--- src/rtl/locker_retrieval_controller.sv ---
// Pickup side of the delivery locker: holds per-locker pickup codes, authenticates
// serially keyed codes, drives the door strike and hands emptied lockers back for reassignment.
module locker_retrieval_controller #(
    parameter int NUM_LOCKERS    = 8,
    parameter int ID_W           = 3,
    parameter int CODE_DIGITS    = 4,
    parameter int OPEN_CYCLES    = 1000,
    parameter int ENTRY_TIMEOUT  = 5000,
    parameter int MAX_FAILS      = 3,
    parameter int LOCKOUT_CYCLES = 10000
) (
    input  logic                     clk,
    input  logic                     reset,
    input  logic                     dep_valid,
    input  logic [ID_W-1:0]          dep_locker,
    input  logic [4*CODE_DIGITS-1:0] dep_code,
    output logic                     dep_ready,
    output logic                     dep_err,
    input  logic                     key_valid,
    input  logic [3:0]               key_digit,
    input  logic [NUM_LOCKERS-1:0]   door_closed,
    output logic [NUM_LOCKERS-1:0]   door_open,
    output logic                     rel_valid,
    output logic [ID_W-1:0]          rel_locker,
    input  logic                     rel_ready,
    output logic [NUM_LOCKERS-1:0]   occupied,
    output logic                     auth_ok_led,
    output logic                     auth_fail_led,
    output logic                     locked_out
);

    localparam int CODE_W = 4 * CODE_DIGITS;
    localparam int TMAX   = (OPEN_CYCLES > ENTRY_TIMEOUT)
                          ? ((OPEN_CYCLES > LOCKOUT_CYCLES) ? OPEN_CYCLES : LOCKOUT_CYCLES)
                          : ((ENTRY_TIMEOUT > LOCKOUT_CYCLES) ? ENTRY_TIMEOUT : LOCKOUT_CYCLES);
    localparam int TMR_W  = $clog2(TMAX + 1);
    localparam int CNT_W  = $clog2(CODE_DIGITS + 1);
    localparam int FAIL_W = $clog2(MAX_FAILS + 1);

    localparam logic [2:0] S_IDLE      = 3'd0;
    localparam logic [2:0] S_ENTRY     = 3'd1;
    localparam logic [2:0] S_SEARCH    = 3'd2;
    localparam logic [2:0] S_OPEN      = 3'd3;
    localparam logic [2:0] S_WAITCLOSE = 3'd4;
    localparam logic [2:0] S_RELEASE   = 3'd5;
    localparam logic [2:0] S_FAIL      = 3'd6;
    localparam logic [2:0] S_LOCKOUT   = 3'd7;

    logic [2:0]             state_q, state_d;
    logic [CODE_W-1:0]      code_in_q, code_in_d;
    logic [CNT_W-1:0]       cnt_q, cnt_d;
    logic [TMR_W-1:0]       tmr_q, tmr_d;
    logic [FAIL_W-1:0]      fail_q, fail_d;
    logic [ID_W-1:0]        sel_q, sel_d;
    logic                   opened_q, opened_d;
    logic                   dep_err_q;
    logic [NUM_LOCKERS-1:0] occ_q;
    logic [CODE_W-1:0]      code_q [NUM_LOCKERS];

    logic [NUM_LOCKERS-1:0] match;
    logic                   hit;
    logic [ID_W-1:0]        hit_idx;
    logic                   held_busy;
    logic                   dep_reject;
    logic                   dep_accept;
    logic                   rel_fire;
    logic                   opened_now;
    logic                   key_is_digit;

    // Every occupied entry is compared against the entered code at once.
    for (genvar gi = 0; gi < NUM_LOCKERS; gi++) begin : g_lockers
        assign match[gi]     = occ_q[gi] && (code_q[gi] == code_in_q);
        assign door_open[gi] = (state_q == S_OPEN) && (sel_q == ID_W'(gi));
    end

    always_comb begin
        hit_idx = '0;
        for (int i = NUM_LOCKERS - 1; i >= 0; i--) begin
            if (match[i]) hit_idx = ID_W'(i);
        end
    end
    assign hit = |match;

    // The locker being opened or released must not be re-deposited under us.
    assign held_busy  = ((state_q == S_OPEN) || (state_q == S_WAITCLOSE) || (state_q == S_RELEASE))
                        && (dep_locker == sel_q);
    assign dep_reject = dep_valid && (occ_q[dep_locker] || held_busy);
    assign dep_accept = dep_valid && !dep_reject;
    assign rel_fire   = (state_q == S_RELEASE) && rel_ready;
    assign opened_now = opened_q || !door_closed[sel_q];
    assign key_is_digit = (key_digit <= 4'd9);

    always_ff @(posedge clk or posedge reset) begin
        if (reset) begin
            occ_q <= '0;
            for (int i = 0; i < NUM_LOCKERS; i++) code_q[i] <= '0;
            dep_err_q <= 1'b0;
        end else begin
            dep_err_q <= dep_reject;
            if (dep_accept) begin
                occ_q[dep_locker]  <= 1'b1;
                code_q[dep_locker] <= dep_code;
            end
            if (rel_fire) occ_q[sel_q] <= 1'b0;
        end
    end

    always_comb begin
        state_d   = state_q;
        code_in_d = code_in_q;
        cnt_d     = cnt_q;
        tmr_d     = tmr_q;
        fail_d    = fail_q;
        sel_d     = sel_q;
        opened_d  = opened_q;
        case (state_q)
            S_IDLE: begin
                if (key_valid && key_is_digit) begin
                    code_in_d = CODE_W'(key_digit);
                    cnt_d     = CNT_W'(1);
                    tmr_d     = '0;
                    state_d   = (CODE_DIGITS == 1) ? S_SEARCH : S_ENTRY;
                end
            end
            S_ENTRY: begin
                if (key_valid) begin
                    tmr_d = '0;
                    if (!key_is_digit) begin
                        code_in_d = '0;
                        cnt_d     = '0;
                        state_d   = S_IDLE;
                    end else begin
                        code_in_d = (code_in_q << 4) | CODE_W'(key_digit);
                        cnt_d     = cnt_q + CNT_W'(1);
                        if (cnt_q == CNT_W'(CODE_DIGITS - 1)) state_d = S_SEARCH;
                    end
                end else if (tmr_q == TMR_W'(ENTRY_TIMEOUT - 1)) begin
                    code_in_d = '0;
                    cnt_d     = '0;
                    tmr_d     = '0;
                    state_d   = S_IDLE;
                end else begin
                    tmr_d = tmr_q + TMR_W'(1);
                end
            end
            S_SEARCH: begin
                cnt_d = '0;
                if (hit) begin
                    sel_d    = hit_idx;
                    fail_d   = '0;
                    tmr_d    = '0;
                    opened_d = 1'b0;
                    state_d  = S_OPEN;
                end else begin
                    state_d = S_FAIL;
                end
            end
            S_FAIL: begin
                fail_d = (fail_q == FAIL_W'(MAX_FAILS)) ? fail_q : fail_q + FAIL_W'(1);
                tmr_d  = '0;
                state_d = (fail_q == FAIL_W'(MAX_FAILS - 1)) ? S_LOCKOUT : S_IDLE;
            end
            S_LOCKOUT: begin
                if (tmr_q == TMR_W'(LOCKOUT_CYCLES - 1)) begin
                    tmr_d   = '0;
                    fail_d  = '0;
                    state_d = S_IDLE;
                end else begin
                    tmr_d = tmr_q + TMR_W'(1);
                end
            end
            S_OPEN: begin
                opened_d = opened_now;
                if (tmr_q == TMR_W'(OPEN_CYCLES - 1)) begin
                    tmr_d   = '0;
                    state_d = opened_now ? S_WAITCLOSE : S_IDLE;
                end else begin
                    tmr_d = tmr_q + TMR_W'(1);
                end
            end
            S_WAITCLOSE: begin
                if (door_closed[sel_q]) state_d = S_RELEASE;
            end
            S_RELEASE: begin
                if (rel_ready) state_d = S_IDLE;
            end
            default: state_d = S_IDLE;
        endcase
    end

    always_ff @(posedge clk or posedge reset) begin
        if (reset) begin
            state_q   <= S_IDLE;
            code_in_q <= '0;
            cnt_q     <= '0;
            tmr_q     <= '0;
            fail_q    <= '0;
            sel_q     <= '0;
            opened_q  <= 1'b0;
        end else begin
            state_q   <= state_d;
            code_in_q <= code_in_d;
            cnt_q     <= cnt_d;
            tmr_q     <= tmr_d;
            fail_q    <= fail_d;
            sel_q     <= sel_d;
            opened_q  <= opened_d;
        end
    end

    assign dep_ready     = !reset;
    assign dep_err       = dep_err_q;
    assign occupied      = occ_q;
    assign auth_ok_led   = (state_q == S_OPEN);
    assign auth_fail_led = (state_q == S_FAIL);
    assign locked_out    = (state_q == S_LOCKOUT);
    assign rel_valid     = (state_q == S_RELEASE);
    assign rel_locker    = (state_q == S_RELEASE) ? sel_q : '0;

endmodule

--- config.mk ---
export PLATFORM = asap7
export DESIGN_NAME = locker_retrieval_controller
export DESIGN_NICKNAME = d
export VERILOG_FILES = /design/src/rtl/locker_retrieval_controller.sv
export SDC_FILE = /design/constraint.sdc
export NUM_CORES = 1
export LEC_CHECK = 0
export BUFFER_PORTS_ARGS = -buffer_cell BUFx2_ASAP7_75t_R
export CELL_PAD_IN_SITES_DETAIL_PLACEMENT = 1
export CELL_PAD_IN_SITES_GLOBAL_PLACEMENT = 2
export CORE_MARGIN = 0.5
export CORE_UTILIZATION = 46
export CORNER = WC
export DETAILED_ROUTE_END_ITERATION = 8
export GPL_TIMING_DRIVEN = 0
export PLACE_DENSITY_LB_ADDON = 0.1
export SLEW_MARGIN = 20
export SYNTH_ARGS = -nofsm -noshare
export SYNTH_HDL_FRONTEND = slang
export SYNTH_SLANG_ARGS = --single-unit
--- constraint.sdc ---
# times in ps, capacitances in fF
create_clock -name clk -period 2270 [get_ports clk]
set_clock_uncertainty 15 [all_clocks]
set_input_delay 567.5 -clock clk [delete_from_list [all_inputs] [get_ports clk]]
set_output_delay 567.5 -clock clk [all_outputs]
set_load 5 [all_outputs]
==> impl_metrics.toml, run 1 <==
[route]
drt_wl_total_mm = 4.10
route.detailed.drc = 0
viasPerCell = 7.90
avgRoutedWirePerCell_um = 2.92
route.vias.total = 11101
drt_iter0_markers = 287
antenna_violating_nets_post_route = 0
first_pass_iters = 5

[timing]
worstMarginPinSlew_ps = 171
tns_ps = 0
timing.slew.headroom_pct = 46.5
post-route-period-util_pct = 60.9
hold_viol_final = 0
finalCriticalPeriod_ps = 1383
layout_setup_ws_ps = 887
maxSlewViolCount = 0
finalSetupViolCount = 0
achievable-frequency_mhz = 723
rsz_0062_raised_after_global_routing = "no"

[clock_tree]
clk_root_buffer_cell = "BUFx4_ASAP7_75t_R"
cts_tree = "built"
path_clk_slew_ps = 26
postCtsSetupRepairBufs = 0
cts_max_level = 4
cts_num_sinks = 179
post_cts.resized_instances = 0
clock_latency_ps = 130
numCtsBuffers = 17
ctsLongestPathBuffers = 2
cts_hold_buffers = 0

[power_and_ir_drop]
power.static_leakage_nw = 1790
vdd_drop_max_mv = 0.455
power_density_nw_per_um2 = 1230
total_power_mw = 0.212

[grt]
global_route_wire_length_before_repair_mm = 5.99
largest_net_degree_at_the_start_of_global_routing = 33
globalRoute.totalOverflow = 0
track_usage_pct = 13.9
vias_in_the_first_global_route = 9746

[yosys]
synth_common_cells = "DFFASRHQNx1_ASAP7_75t_R, OA21x2_ASAP7_75t_R, NAND2x1_ASAP7_75t_R"
ys_warns = 1
synth_cells = 999
yosysSeqAreaShare_pct = 45.5
yosys.cell_count.top_type = "DFFASRHQNx1_ASAP7_75t_R"
syn_area_um2 = 149
syn_area_per_cell_um2 = 0.149
ys_seq_elements = 179
synthDominantAreaCellType = "DFFASRHQNx1_ASAP7_75t_R"
synth_largest_type_area_fraction_pct = 45.5
ys_top_cells_by_area = "DFFASRHQNx1_ASAP7_75t_R, OA21x2_ASAP7_75t_R, XOR2x2_ASAP7_75t_R"
synth_flop_cell = "DFFASRHQNx1_ASAP7_75t_R"
synth_cell_type_count = 36
async_reset_ff_share_pct = 100

[worst_setup_path]
critical-path-top-cell-by-count = "BUFx2_ASAP7_75t_R"
setup_slack_of_the_worst_register_to_register_path_ps = 1464
stage_delay_of_the_slowest_cell_on_the_critical_path_ps = 57
worst_path_required_time_ps = 1688
kind_of_end_point_of_the_critical_path = "primary output"
critical-path-slowest-cell = "BUFx12_ASAP7_75t_R"
crit_type = "primary input to primary output"
timing.critical_path.cells = "BUFx2 > INVx4 > BUFx12 > BUFx16f > BUFx2"
crit_path_max_fanout = 32
cp.arrival_ps = 800
worst_setup_path_start_kind = "primary input"

[final_layout]
finish.instance_area_um2 = 173
layout-area-overhead-vs-synth_pct = 15.8
layout.cells.non_filler = 1406
nets = 1297
fill_cells = 2169
diodes = 0
drive_gt1_share_pct = 35.2

[place]
detailedPlacementHpwl_mm = 2.87
gp_congestion = 0.574
post_place_cell_area_um2 = 167
place.detailed.instances = 1374
port_buffers = 58
pre_cts_slack_ps = 896

[flow_run]
cap_violations = 0

[outcome]
run_status = "complete, no violations"

[floorplanning]
floorplan.io_pins = 61
initial_core_util_pct = 46.6
die_width_um = 19.0
dieArea_um2 = 361
rows = 66
floorplan.core_area_um2 = 319
floorplan.die.height_um = 19.0

[worst_hold_path]
hold_path_class = "flop to flop"
report_power, final:
part | total (mW) | leakage [nW] | internal, mW | switching, mW
Combinational | 0.0538 | 1220 | 0.0341 | 0.0185
Sequential | 0.0968 | 472 | 0.0838 | 0.0125
Clock | 0.0618 | 103 | 0.0318 | 0.0299
registers in the layout, indices dropped and copies added (netlist names):
register   count
cnt_q          3
code_in_q     16
code_q       128
dep_err        1
fail_q         2
occupied       8
opened_q       1
sel_q          3
state_q        3
tmr_q         14
critical path: cells and delay by family:
kind / cells / cell delay [ps]
buffers and inverters: 5 / 214
logic make-up (layout without fill, tap and decap cells):
family	Yosys count	count (layout)	share of synthesized area (%)
other cells	1	179	0.0294
simple gates	292	292	18.0
flops	179	179	45.5
compound gates	273	273	20.4
xor+xnor	87	87	9.37
buf+inv	167	264	6.67
cell usage in the layout (no fill, tap or decap), types with 3 or more instances in the layout:
master,synthesis,routed
TIEHIx1_ASAP7_75t_R,1,179
AND5x1_ASAP7_75t_R,3,3
INVx4_ASAP7_75t_R,0,3
OR4x1_ASAP7_75t_R,27,27
BUFx6f_ASAP7_75t_R,3,3
INVx1_ASAP7_75t_R,90,89
OR2x2_ASAP7_75t_R,11,11
AND3x1_ASAP7_75t_R,31,31
OA211x2_ASAP7_75t_R,5,5
AOI21x1_ASAP7_75t_R,3,3
AO32x1_ASAP7_75t_R,16,16
BUFx16f_ASAP7_75t_R,0,4
AND4x1_ASAP7_75t_R,11,11
OAI22x1_ASAP7_75t_R,13,13
AO221x1_ASAP7_75t_R,12,12
OA21x2_ASAP7_75t_R,144,144
OAI21x1_ASAP7_75t_R,8,8
DFFASRHQNx1_ASAP7_75t_R,179,179
AO21x1_ASAP7_75t_R,42,42
OR3x1_ASAP7_75t_R,27,27
BUFx10_ASAP7_75t_R,0,18
OR5x1_ASAP7_75t_R,13,13
AO22x1_ASAP7_75t_R,13,13
BUFx3_ASAP7_75t_R,9,9
XNOR2x2_ASAP7_75t_R,3,3
AO222x2_ASAP7_75t_R,7,7
NAND2x1_ASAP7_75t_R,138,138
BUFx2_ASAP7_75t_R,64,122
XOR2x2_ASAP7_75t_R,84,84
INVx3_ASAP7_75t_R,0,3
AND2x2_ASAP7_75t_R,14,14
NOR2x1_ASAP7_75t_R,12,12
AOI22x1_ASAP7_75t_R,6,6
layout make-up:
type / count / area, um2 / share of cell area (%)
Inverter: 90 / 3.98 / 2.31
Buffer: 77 / 6.01 / 3.48
Tie cell: 179 / 7.83 / 4.54
Sequential cell: 179 / 67.9 / 39.3
Tap cell: 132 / 3.85 / 2.23
Clock inverter: 11 / 1.50 / 0.870
Clock buffer: 21 / 4.13 / 2.39
Timing Repair Buffer: 65 / 6.27 / 3.63
Multi-Input combinational cell: 652 / 71.1 / 41.2
through the flow:
| stage | hold slack (ps) | util, % |
|---|---|---|
| floorplan | 67.9 | - |
| global placement | 70.3 | 51.6 |
| detailed placement | 71.8 | 52.2 |
| CTS | 71.9 | 54.0 |
| global route | 75.5 | 54.0 |
| finish | 71.9 | 54.0 |
metal layers:
| metal | GRT usage, % | vias up | wire length [um] |
|---|---|---|---|
| M4 | 2.63 | 73 | 378 |
| M1 | - | 3765 | - |
| M3 | 28.1 | 695 | 2050 |
| M6 | 0 | 0 | 0 |
| M5 | 2.26 | 0 | 63 |
| M7 | 0 | - | 0 |
| M2 | 35.2 | 6568 | 1620 |
path summary, 6_finish.rpt:
| path | start | depth (start not counted) | end |
|---|---|---|---|
| setup / recovery | reset | 5 | dep_ready |
| min in group asynchronous | reset | 2 | code_q[25]$_DFFE_PP0P_ |
| setup reg to reg | code_in_q[6]$_DFFE_PP0P_ | 9 | tmr_q[12]$_DFFE_PP0P_ |
| hold reg to reg | cnt_q[2]$_DFFE_PP0P_ | 1 | cnt_q[2]$_DFFE_PP0P_ |
| max in group asynchronous | reset | 5 | code_q[110]$_DFFE_PP0P_ |
| hold / removal | cnt_q[2]$_DFFE_PP0P_ | 1 | cnt_q[2]$_DFFE_PP0P_ |
(Power assumes the default switching activity.)
==> run 2: changes to the inputs <==
--- a/config.mk
+++ b/config.mk
@@ -5,11 +5,12 @@
 export SDC_FILE = /design/constraint.sdc
 export NUM_CORES = 1
 export LEC_CHECK = 0
+export ABC_AREA = 1
 export BUFFER_PORTS_ARGS = -buffer_cell BUFx2_ASAP7_75t_R
 export CELL_PAD_IN_SITES_DETAIL_PLACEMENT = 1
 export CELL_PAD_IN_SITES_GLOBAL_PLACEMENT = 2
 export CORE_MARGIN = 0.5
-export CORE_UTILIZATION = 46
+export CORE_UTILIZATION = 39
 export CORNER = WC
 export DETAILED_ROUTE_END_ITERATION = 8
 export GPL_TIMING_DRIVEN = 0
==> constraint.sdc (replaced) <==
# times in ps, capacitances in fF
create_clock -name clk -period 1243 [get_ports clk]
set_clock_uncertainty 15 [all_clocks]
set_input_delay 310.75 -clock clk [delete_from_list [all_inputs] [get_ports clk]]
set_output_delay 310.75 -clock clk [all_outputs]
set_load 5 [all_outputs]
==> run 2 against run 1 <==
  * Flip-flop and latch count is the same
  * Setup slack lost 510 ps
  * Synthesized cell count rose by 22%
  * Critical path depth shrank 1
  * Synthesized area grew 17%
  * Largest power group is now combinational logic
  * Via count up 10%
  * Global-route usage down 1.1 points
  * Highest routed layer unchanged
  * Worst hold slack lost 4.0 ps
  * Final cell count grew 18%
  * Core utilization is 9.3 points lower
==> impl_metrics.toml, run 2 <==
[worst_setup_path]
setup_slack_of_the_worst_register_to_register_path_ps = 608
worst-r2r-cell-count = 13
crit_type = "primary input to primary output"
timing.critical_path.cells = "BUFx2 > INVx6 > BUFx16f > BUFx2"
crit_path_max_fanout = 39
worst_setup_path_start_kind = "primary input"
crit_start = "reset"
worstPathBufferInverterCount = 4
stage_delay_of_the_slowest_cell_on_the_critical_path_ps = 64
cp_num_cells = 4
cp.arrival_ps = 538
reg2reg_from = "code_in_q[8]$_DFFE_PP0P_"
critical_path.reg2reg.endpoint = "tmr_q[8]$_DFFE_PP0P_"
critical-path-top-cell-by-count = "BUFx2_ASAP7_75t_R"
critical-path-slowest-cell = "BUFx2_ASAP7_75t_R"
cell_type_group_with_the_largest_total_delay_on_the_critical_path = "buffers and inverters"
kind_of_end_point_of_the_critical_path = "primary output"
worst_path_required_time_ps = 917

[route]
drt_iter0_markers = 172
top_layer = "M5"
avgRoutedWirePerCell_um = 3.04
viasPerCell = 7.41
m3WireLength_mm = 2.56
first_pass_iters = 4
route.detailed.drc = 0
drt_wl_total_mm = 5.03
route.vias.total = 12248
routedLengthm2_mm = 2.11
route.m4.wl_um = 313
antenna_violating_nets_post_route = 0

[timing]
tns_ps = 0
finalCriticalPeriod_ps = 863
post-route-period-util_pct = 69.5
timing.slew.headroom_pct = 25.4
layout_setup_ws_ps = 380
maxSlewViolCount = 0
rsz_0062_raised_after_global_routing = "no"
hold_viol_final = 0
worstMarginPinSlew_ps = 239
achievable-frequency_mhz = 1160
finalSetupViolCount = 0

[final_layout]
multi_input_comb_area_um2 = 87.8
largest_registers = "code_q (128), code_in_q (16), tmr_q (14)"
layout.cells.most_common_list = "OAI21x1_ASAP7_75t_R, INVx1_ASAP7_75t_R, DFFASRHQNx1_ASAP7_75t_R, TIEHIx1_ASAP7_75t_R, NOR2x1_ASAP7_75t_R"
layout.cells.non_filler = 1653
layout.cells.most_common = "OAI21x1_ASAP7_75t_R"
flip_flop_count_of_the_largest_register_after_layout = 128
finalCoreUtilization_pct = 44.7
fill_cells = 2794
registers.top_by_ff_count = "code_q"
drive_gt1_share_pct = 20.8
sequential_cell_area_um2 = 67.9
diodes = 0
layout-area-overhead-vs-synth_pct = 13.8
nets = 1520

[floorplanning]
floorplan.core_area_um2 = 444
die_width_um = 22.1
initial_core_util_pct = 39.3
floorplan.io_pins = 61
dieArea_um2 = 490
rows = 78
floorplan.die.height_um = 22.1

[yosys]
synthesized_area_fraction_occupied_by_ao_oa_aoi_and_oai_cells_pct = 26.8
synth_common_cells = "OAI21x1_ASAP7_75t_R, INVx1_ASAP7_75t_R, DFFASRHQNx1_ASAP7_75t_R"
yosys.cell_count.top_type = "OAI21x1_ASAP7_75t_R"
syn_area_per_cell_um2 = 0.144
async_reset_ff_share_pct = 100
synth_simple_gate_area_share_pct = 17.0
ys_warns = 1
synth_flop_cell = "DFFASRHQNx1_ASAP7_75t_R"
synth_comb_area_leader = "compound AO/OA/AOI/OAI gates"
synthDominantAreaCellType = "DFFASRHQNx1_ASAP7_75t_R"
synth_xor_xnor_area_share_pct = 6.60
synth_largest_type_area_fraction_pct = 38.9
synth_cell_type_count = 45
ys_top_cells_by_area = "DFFASRHQNx1_ASAP7_75t_R, OAI21x1_ASAP7_75t_R, INVx1_ASAP7_75t_R"
yosysSeqAreaShare_pct = 38.9
synth_cells = 1215
ys_seq_elements = 179
syn_area_um2 = 174
yosys.area_share.adder_pct = 0

[place]
port_buffers = 60
place.detailed.instances = 1621
pre_cts_slack_ps = 394
gp_congestion = 0.567
detailedPlacementHpwl_mm = 3.64

[clock_tree]
cts_hold_buffers = 0
post_cts.resized_instances = 0
cts_num_sinks = 179
clock_latency_ps = 138
clk_root_buffer_cell = "BUFx4_ASAP7_75t_R"
path_clk_slew_ps = 27
postCtsSetupRepairBufs = 0
ctsLongestPathBuffers = 2
cts_tree = "built"
cts_max_level = 4
numCtsBuffers = 17

[power_and_ir_drop]
power.internal_mw = 0.396
vdd_drop_max_mv = 1.29
seq_power_share_pct = 30.5
switching_power_mw = 0.316
p_sw_share_pct = 44.3
power.combinational.fraction_pct = 54.4
power.static_leakage_nw = 1990
power_density_nw_per_um2 = 3600
pwr-share-clk_pct = 15.1

[grt]
vias_in_the_first_global_route = 10949
global_route_wire_length_before_repair_mm = 7.18
globalRoute.totalOverflow = 0
track_usage_pct = 12.8
largest_net_degree_at_the_start_of_global_routing = 41

[outcome]
run_status = "complete, no violations"

[worst_hold_path]
hold_path_class = "flop to flop"
worstHoldStart = "tmr_q[2]$_DFFE_PP0P_"
worstHoldEndpoint = "tmr_q[2]$_DFFE_PP0P_"
hold_path_depth = 1

[flow_run]
cap_violations = 0
run 2: changes by cell type after synthesis, moves of 26 or more:
cell,previous run,this run
INVx1_ASAP7_75t_R,90,192
OR4x1_ASAP7_75t_R,27,1
OA21x2_ASAP7_75t_R,144,5
XNOR2x2_ASAP7_75t_R,3,40
NOR2x1_ASAP7_75t_R,12,90
BUFx2_ASAP7_75t_R,64,11
NAND2x1_ASAP7_75t_R,138,71
OAI21x1_ASAP7_75t_R,8,287
XOR2x2_ASAP7_75t_R,84,22
BUFx6f_ASAP7_75t_R,3,31
run 2: logic make-up (layout without fill, tap and decap cells):
logic type,count (synthesis),after routing
AOI/OAI and AO/OA,392,392
xor gates and xnor gates,71,71
buffers and inverters,281,385
DFF,179,179
other,1,179
and+or+nand+nor,291,291
run 2: final cells by class:
class,instances,share of cell area [%]
multi-input cells,754,44.3
clock buffers,21,1.96
flip-flops and latches,179,34.2
plain buffers,69,4.43
clock inverters,11,0.478
well taps,156,2.29
repair buffers,72,3.38
tie cells,179,3.95
inverters,212,5.06
run 2: metrics by stage:
stage	hold slack, ps	power, mW	cell area (um2)
finish	67.9	0.714	198
global route	70.2	0.742	198
CTS	68.7	0.717	198
detailed placement	68.8	0.609	194
global placement	67.8	0.605	191
floorplan	64.2	0.550	182
run 2: worst max-delay path by stage:
stage / slack (ps) / end
2_1_floorplan: 184 / dep_ready
3_3_place_gp: -194 / dep_ready
3_5_place_dp: 394 / dep_ready
4_1_cts: 392 / door_open[6]
5_1_grt: 368 / door_open[1]
6_report: 380 / dep_ready
run 2: per-layer routing:
| metal | vias to the layer above | global-route usage [%] |
|---|---|---|
| M4 | 52 | 2.83 |
| M6 | 0 | 0 |
| M7 | - | 0 |
| M5 | 0 | 1.97 |
| M3 | 518 | 26.5 |
| M2 | 7392 | 31.4 |
| M1 | 4286 | - |
run 2: power groups by stage:
stage | logic, mW | clock network (mW) | registers (mW)
3_5_place_dp | 0.388 | 0 | 0.221
4_1_cts | 0.389 | 0.110 | 0.218
6_report | 0.388 | 0.108 | 0.218
3_3_place_gp | 0.384 | 0 | 0.221
5_1_grt | 0.407 | 0.114 | 0.221
2_1_floorplan | 0.334 | 0 | 0.216
==> run 3: changes to the inputs <==
--- a/config.mk
+++ b/config.mk
@@ -5,12 +5,12 @@
 export SDC_FILE = /design/constraint.sdc
 export NUM_CORES = 1
 export LEC_CHECK = 0
-export ABC_AREA = 1
+export ABC_AREA = 0
 export BUFFER_PORTS_ARGS = -buffer_cell BUFx2_ASAP7_75t_R
 export CELL_PAD_IN_SITES_DETAIL_PLACEMENT = 1
 export CELL_PAD_IN_SITES_GLOBAL_PLACEMENT = 2
 export CORE_MARGIN = 0.5
-export CORE_UTILIZATION = 39
+export CORE_UTILIZATION = 43
 export CORNER = WC
 export DETAILED_ROUTE_END_ITERATION = 8
 export GPL_TIMING_DRIVEN = 0
==> constraint.sdc (replaced) <==
# times in ps, capacitances in fF
create_clock -name clk -period 830 [get_ports clk]
set_clock_uncertainty 15 [all_clocks]
set_input_delay 207.5 -clock clk [delete_from_list [all_inputs] [get_ports clk]]
set_output_delay 207.5 -clock clk [all_outputs]
set_load 5 [all_outputs]
==> run 3 against run 2 <==
  * Combinational power decreased by 63%
  * Sequential power increased by 21%
  * Flip-flop and latch count unchanged
  * Via count decreased by 10%
  * Clock power increased by 59%
  * Global-route usage increased by 0.36 points
  * Core utilization increased by 5.7 points
  * Critical path type is now flop to flop
  * Critical endpoint is now tmr_q[12]$_DFFE_PP0P_
==> impl_metrics.toml, run 3 (synthesized netlist as in run 1, its figures left out) <==
[outcome]
run_status = "complete, no violations"

[clock_tree]
cts_num_sinks = 179
clk_root_buffer_cell = "BUFx4_ASAP7_75t_R"
cts_max_level = 4
clock_latency_ps = 131
ctsLongestPathBuffers = 2
cts_hold_buffers = 0
cts_tree = "built"
numCtsBuffers = 17
path_clk_slew_ps = 26
post_cts.resized_instances = 0
postCtsSetupRepairBufs = 0

[power_and_ir_drop]
power.internal_mw = 0.411
power.combinational.fraction_pct = 24.8
seq_power_share_pct = 45.5
power.static_leakage_nw = 1770
switching_power_mw = 0.166
vdd_drop_max_mv = 1.61
power_density_nw_per_um2 = 3380
pwr-share-clk_pct = 29.7
p_sw_share_pct = 28.7

[route]
antenna_violating_nets_post_route = 0
route.detailed.drc = 0
routedLengthm2_mm = 1.72
route.m4.wl_um = 317
viasPerCell = 7.83
first_pass_iters = 3
route.vias.total = 11002
drt_iter0_markers = 245
drt_wl_total_mm = 4.18
avgRoutedWirePerCell_um = 2.98
m3WireLength_mm = 2.06

[floorplanning]
floorplan.die.height_um = 19.6
initial_core_util_pct = 43.8
floorplan.io_pins = 61
dieArea_um2 = 385
floorplan.core_area_um2 = 340
rows = 68
die_width_um = 19.6

[place]
post_place_cell_area_um2 = 166
port_buffers = 58
detailedPlacementHpwl_mm = 2.85
gp_congestion = 0.559

[final_layout]
diodes = 0
flip_flop_count_of_the_largest_register_after_layout = 128
finalCoreUtilization_pct = 50.4
registers.top_by_ff_count = "code_q"
finish.instance_area_um2 = 172
largest_registers = "code_q (128), code_in_q (16), tmr_q (14)"
layout-area-overhead-vs-synth_pct = 15.1
nets = 1292
drive_gt1_share_pct = 34.9
layout.cells.most_common_list = "DFFASRHQNx1_ASAP7_75t_R, TIEHIx1_ASAP7_75t_R, OA21x2_ASAP7_75t_R"

[worst_setup_path]
kind_of_end_point_of_the_critical_path = "flop"
worst_setup_path_start_kind = "flop"
crit_path_max_fanout = 9
cp.arrival_ps = 895
worst_path_required_time_ps = 935
crit_type = "flop to flop"

[timing]
rsz_0062_raised_after_global_routing = "no"
worstMarginPinSlew_ps = 166
timing.slew.headroom_pct = 48.1
maxSlewViolCount = 0
finalCriticalPeriod_ps = 789
finalSetupViolCount = 0
post-route-period-util_pct = 95.1
hold_viol_final = 0
achievable-frequency_mhz = 1270

[grt]
globalRoute.totalOverflow = 0
vias_in_the_first_global_route = 9635
largest_net_degree_at_the_start_of_global_routing = 74
global_route_wire_length_before_repair_mm = 6.01
track_usage_pct = 13.2

[worst_hold_path]
hold_path_class = "flop to flop"

[flow_run]
cap_violations = 0
==> run 3: critical path, stage by stage, from the launching register on <==
cell and delay, ps:
DFFASRHQNx1_ASAP7_75t_R 151, INVx1_ASAP7_75t_R 106, AO222x2_ASAP7_75t_R 91, OR4x1_ASAP7_75t_R 66, OR5x1_ASAP7_75t_R 93, AND4x2_ASAP7_75t_R 46
AND4x2_ASAP7_75t_R 44, OR5x1_ASAP7_75t_R 75, OA211x2_ASAP7_75t_R 61, BUFx6f_ASAP7_75t_R 28
==> run 3: final timing paths <==
path / from / end / slack, ps / cells after the start
min reg2reg: cnt_q[2]$_DFFE_PP0P_ / cnt_q[2]$_DFFE_PP0P_ / 73 / 1
min in group asynchronous: reset / code_q[18]$_DFFE_PP0P_ / 84 / 2
min: cnt_q[2]$_DFFE_PP0P_ / cnt_q[2]$_DFFE_PP0P_ / 73 / 1
max in group asynchronous: reset / sel_q[1]$_DFFE_PP0P_ / 499 / 4
max: code_in_q[6]$_DFFE_PP0P_ / tmr_q[12]$_DFFE_PP0P_ / 41 / 9
max reg2reg: code_in_q[6]$_DFFE_PP0P_ / tmr_q[12]$_DFFE_PP0P_ / 41 / 9
==> run 3: routing by layer <==
layer	global-route usage, %	share of wire (%)	vias to the layer above
M7	0	0	-
M6	0	0	0
M4	1.94	7.6	79
M2	33.9	41	6547
M1	-	-	3755
M3	26.4	49	619
M5	2.51	1.9	2
==> run 3: final cells by class <==
| class | instances | area (um2) |
|---|---|---|
| inverter | 90 | 4.08 |
| clock inverter | 10 | 1.28 |
| clock buffer | 22 | 4.26 |
| tie | 179 | 7.83 |
| tap | 136 | 3.97 |
| sequential | 179 | 67.9 |
| multi-input combinational | 652 | 71.1 |
| buffer | 77 | 6.01 |
| timing repair buffer | 60 | 5.10 |
| fill | 2256 | 169 |
==> run 3: power groups by stage <==
stage          Combinational [mW]  Sequential (mW)  Clock (mW)
2_1_floorplan               0.127            0.263           0
3_3_place_gp                0.140            0.268           0
3_5_place_dp                0.143            0.267           0
4_1_cts                     0.143            0.263       0.173
5_1_grt                     0.150            0.266       0.179
6_report                    0.144            0.264       0.172
==> run 3: stage by stage <==
stage / setup WS [ps] / hold WS [ps] / power [mW] / std cells / TNS, ps
global route: 37.4 / 74.8 / 0.595 / 1405 / 0
global placement: -158 / 71.0 / 0.408 / 1371 / -158
CTS: 56.1 / 72.6 / 0.580 / 1405 / 0
floorplan: 108 / 67.9 / 0.390 / 1177 / 0
detailed placement: 27.4 / 72.4 / 0.410 / 1373 / 0
finish: 40.6 / 72.9 / 0.579 / 1405 / 0
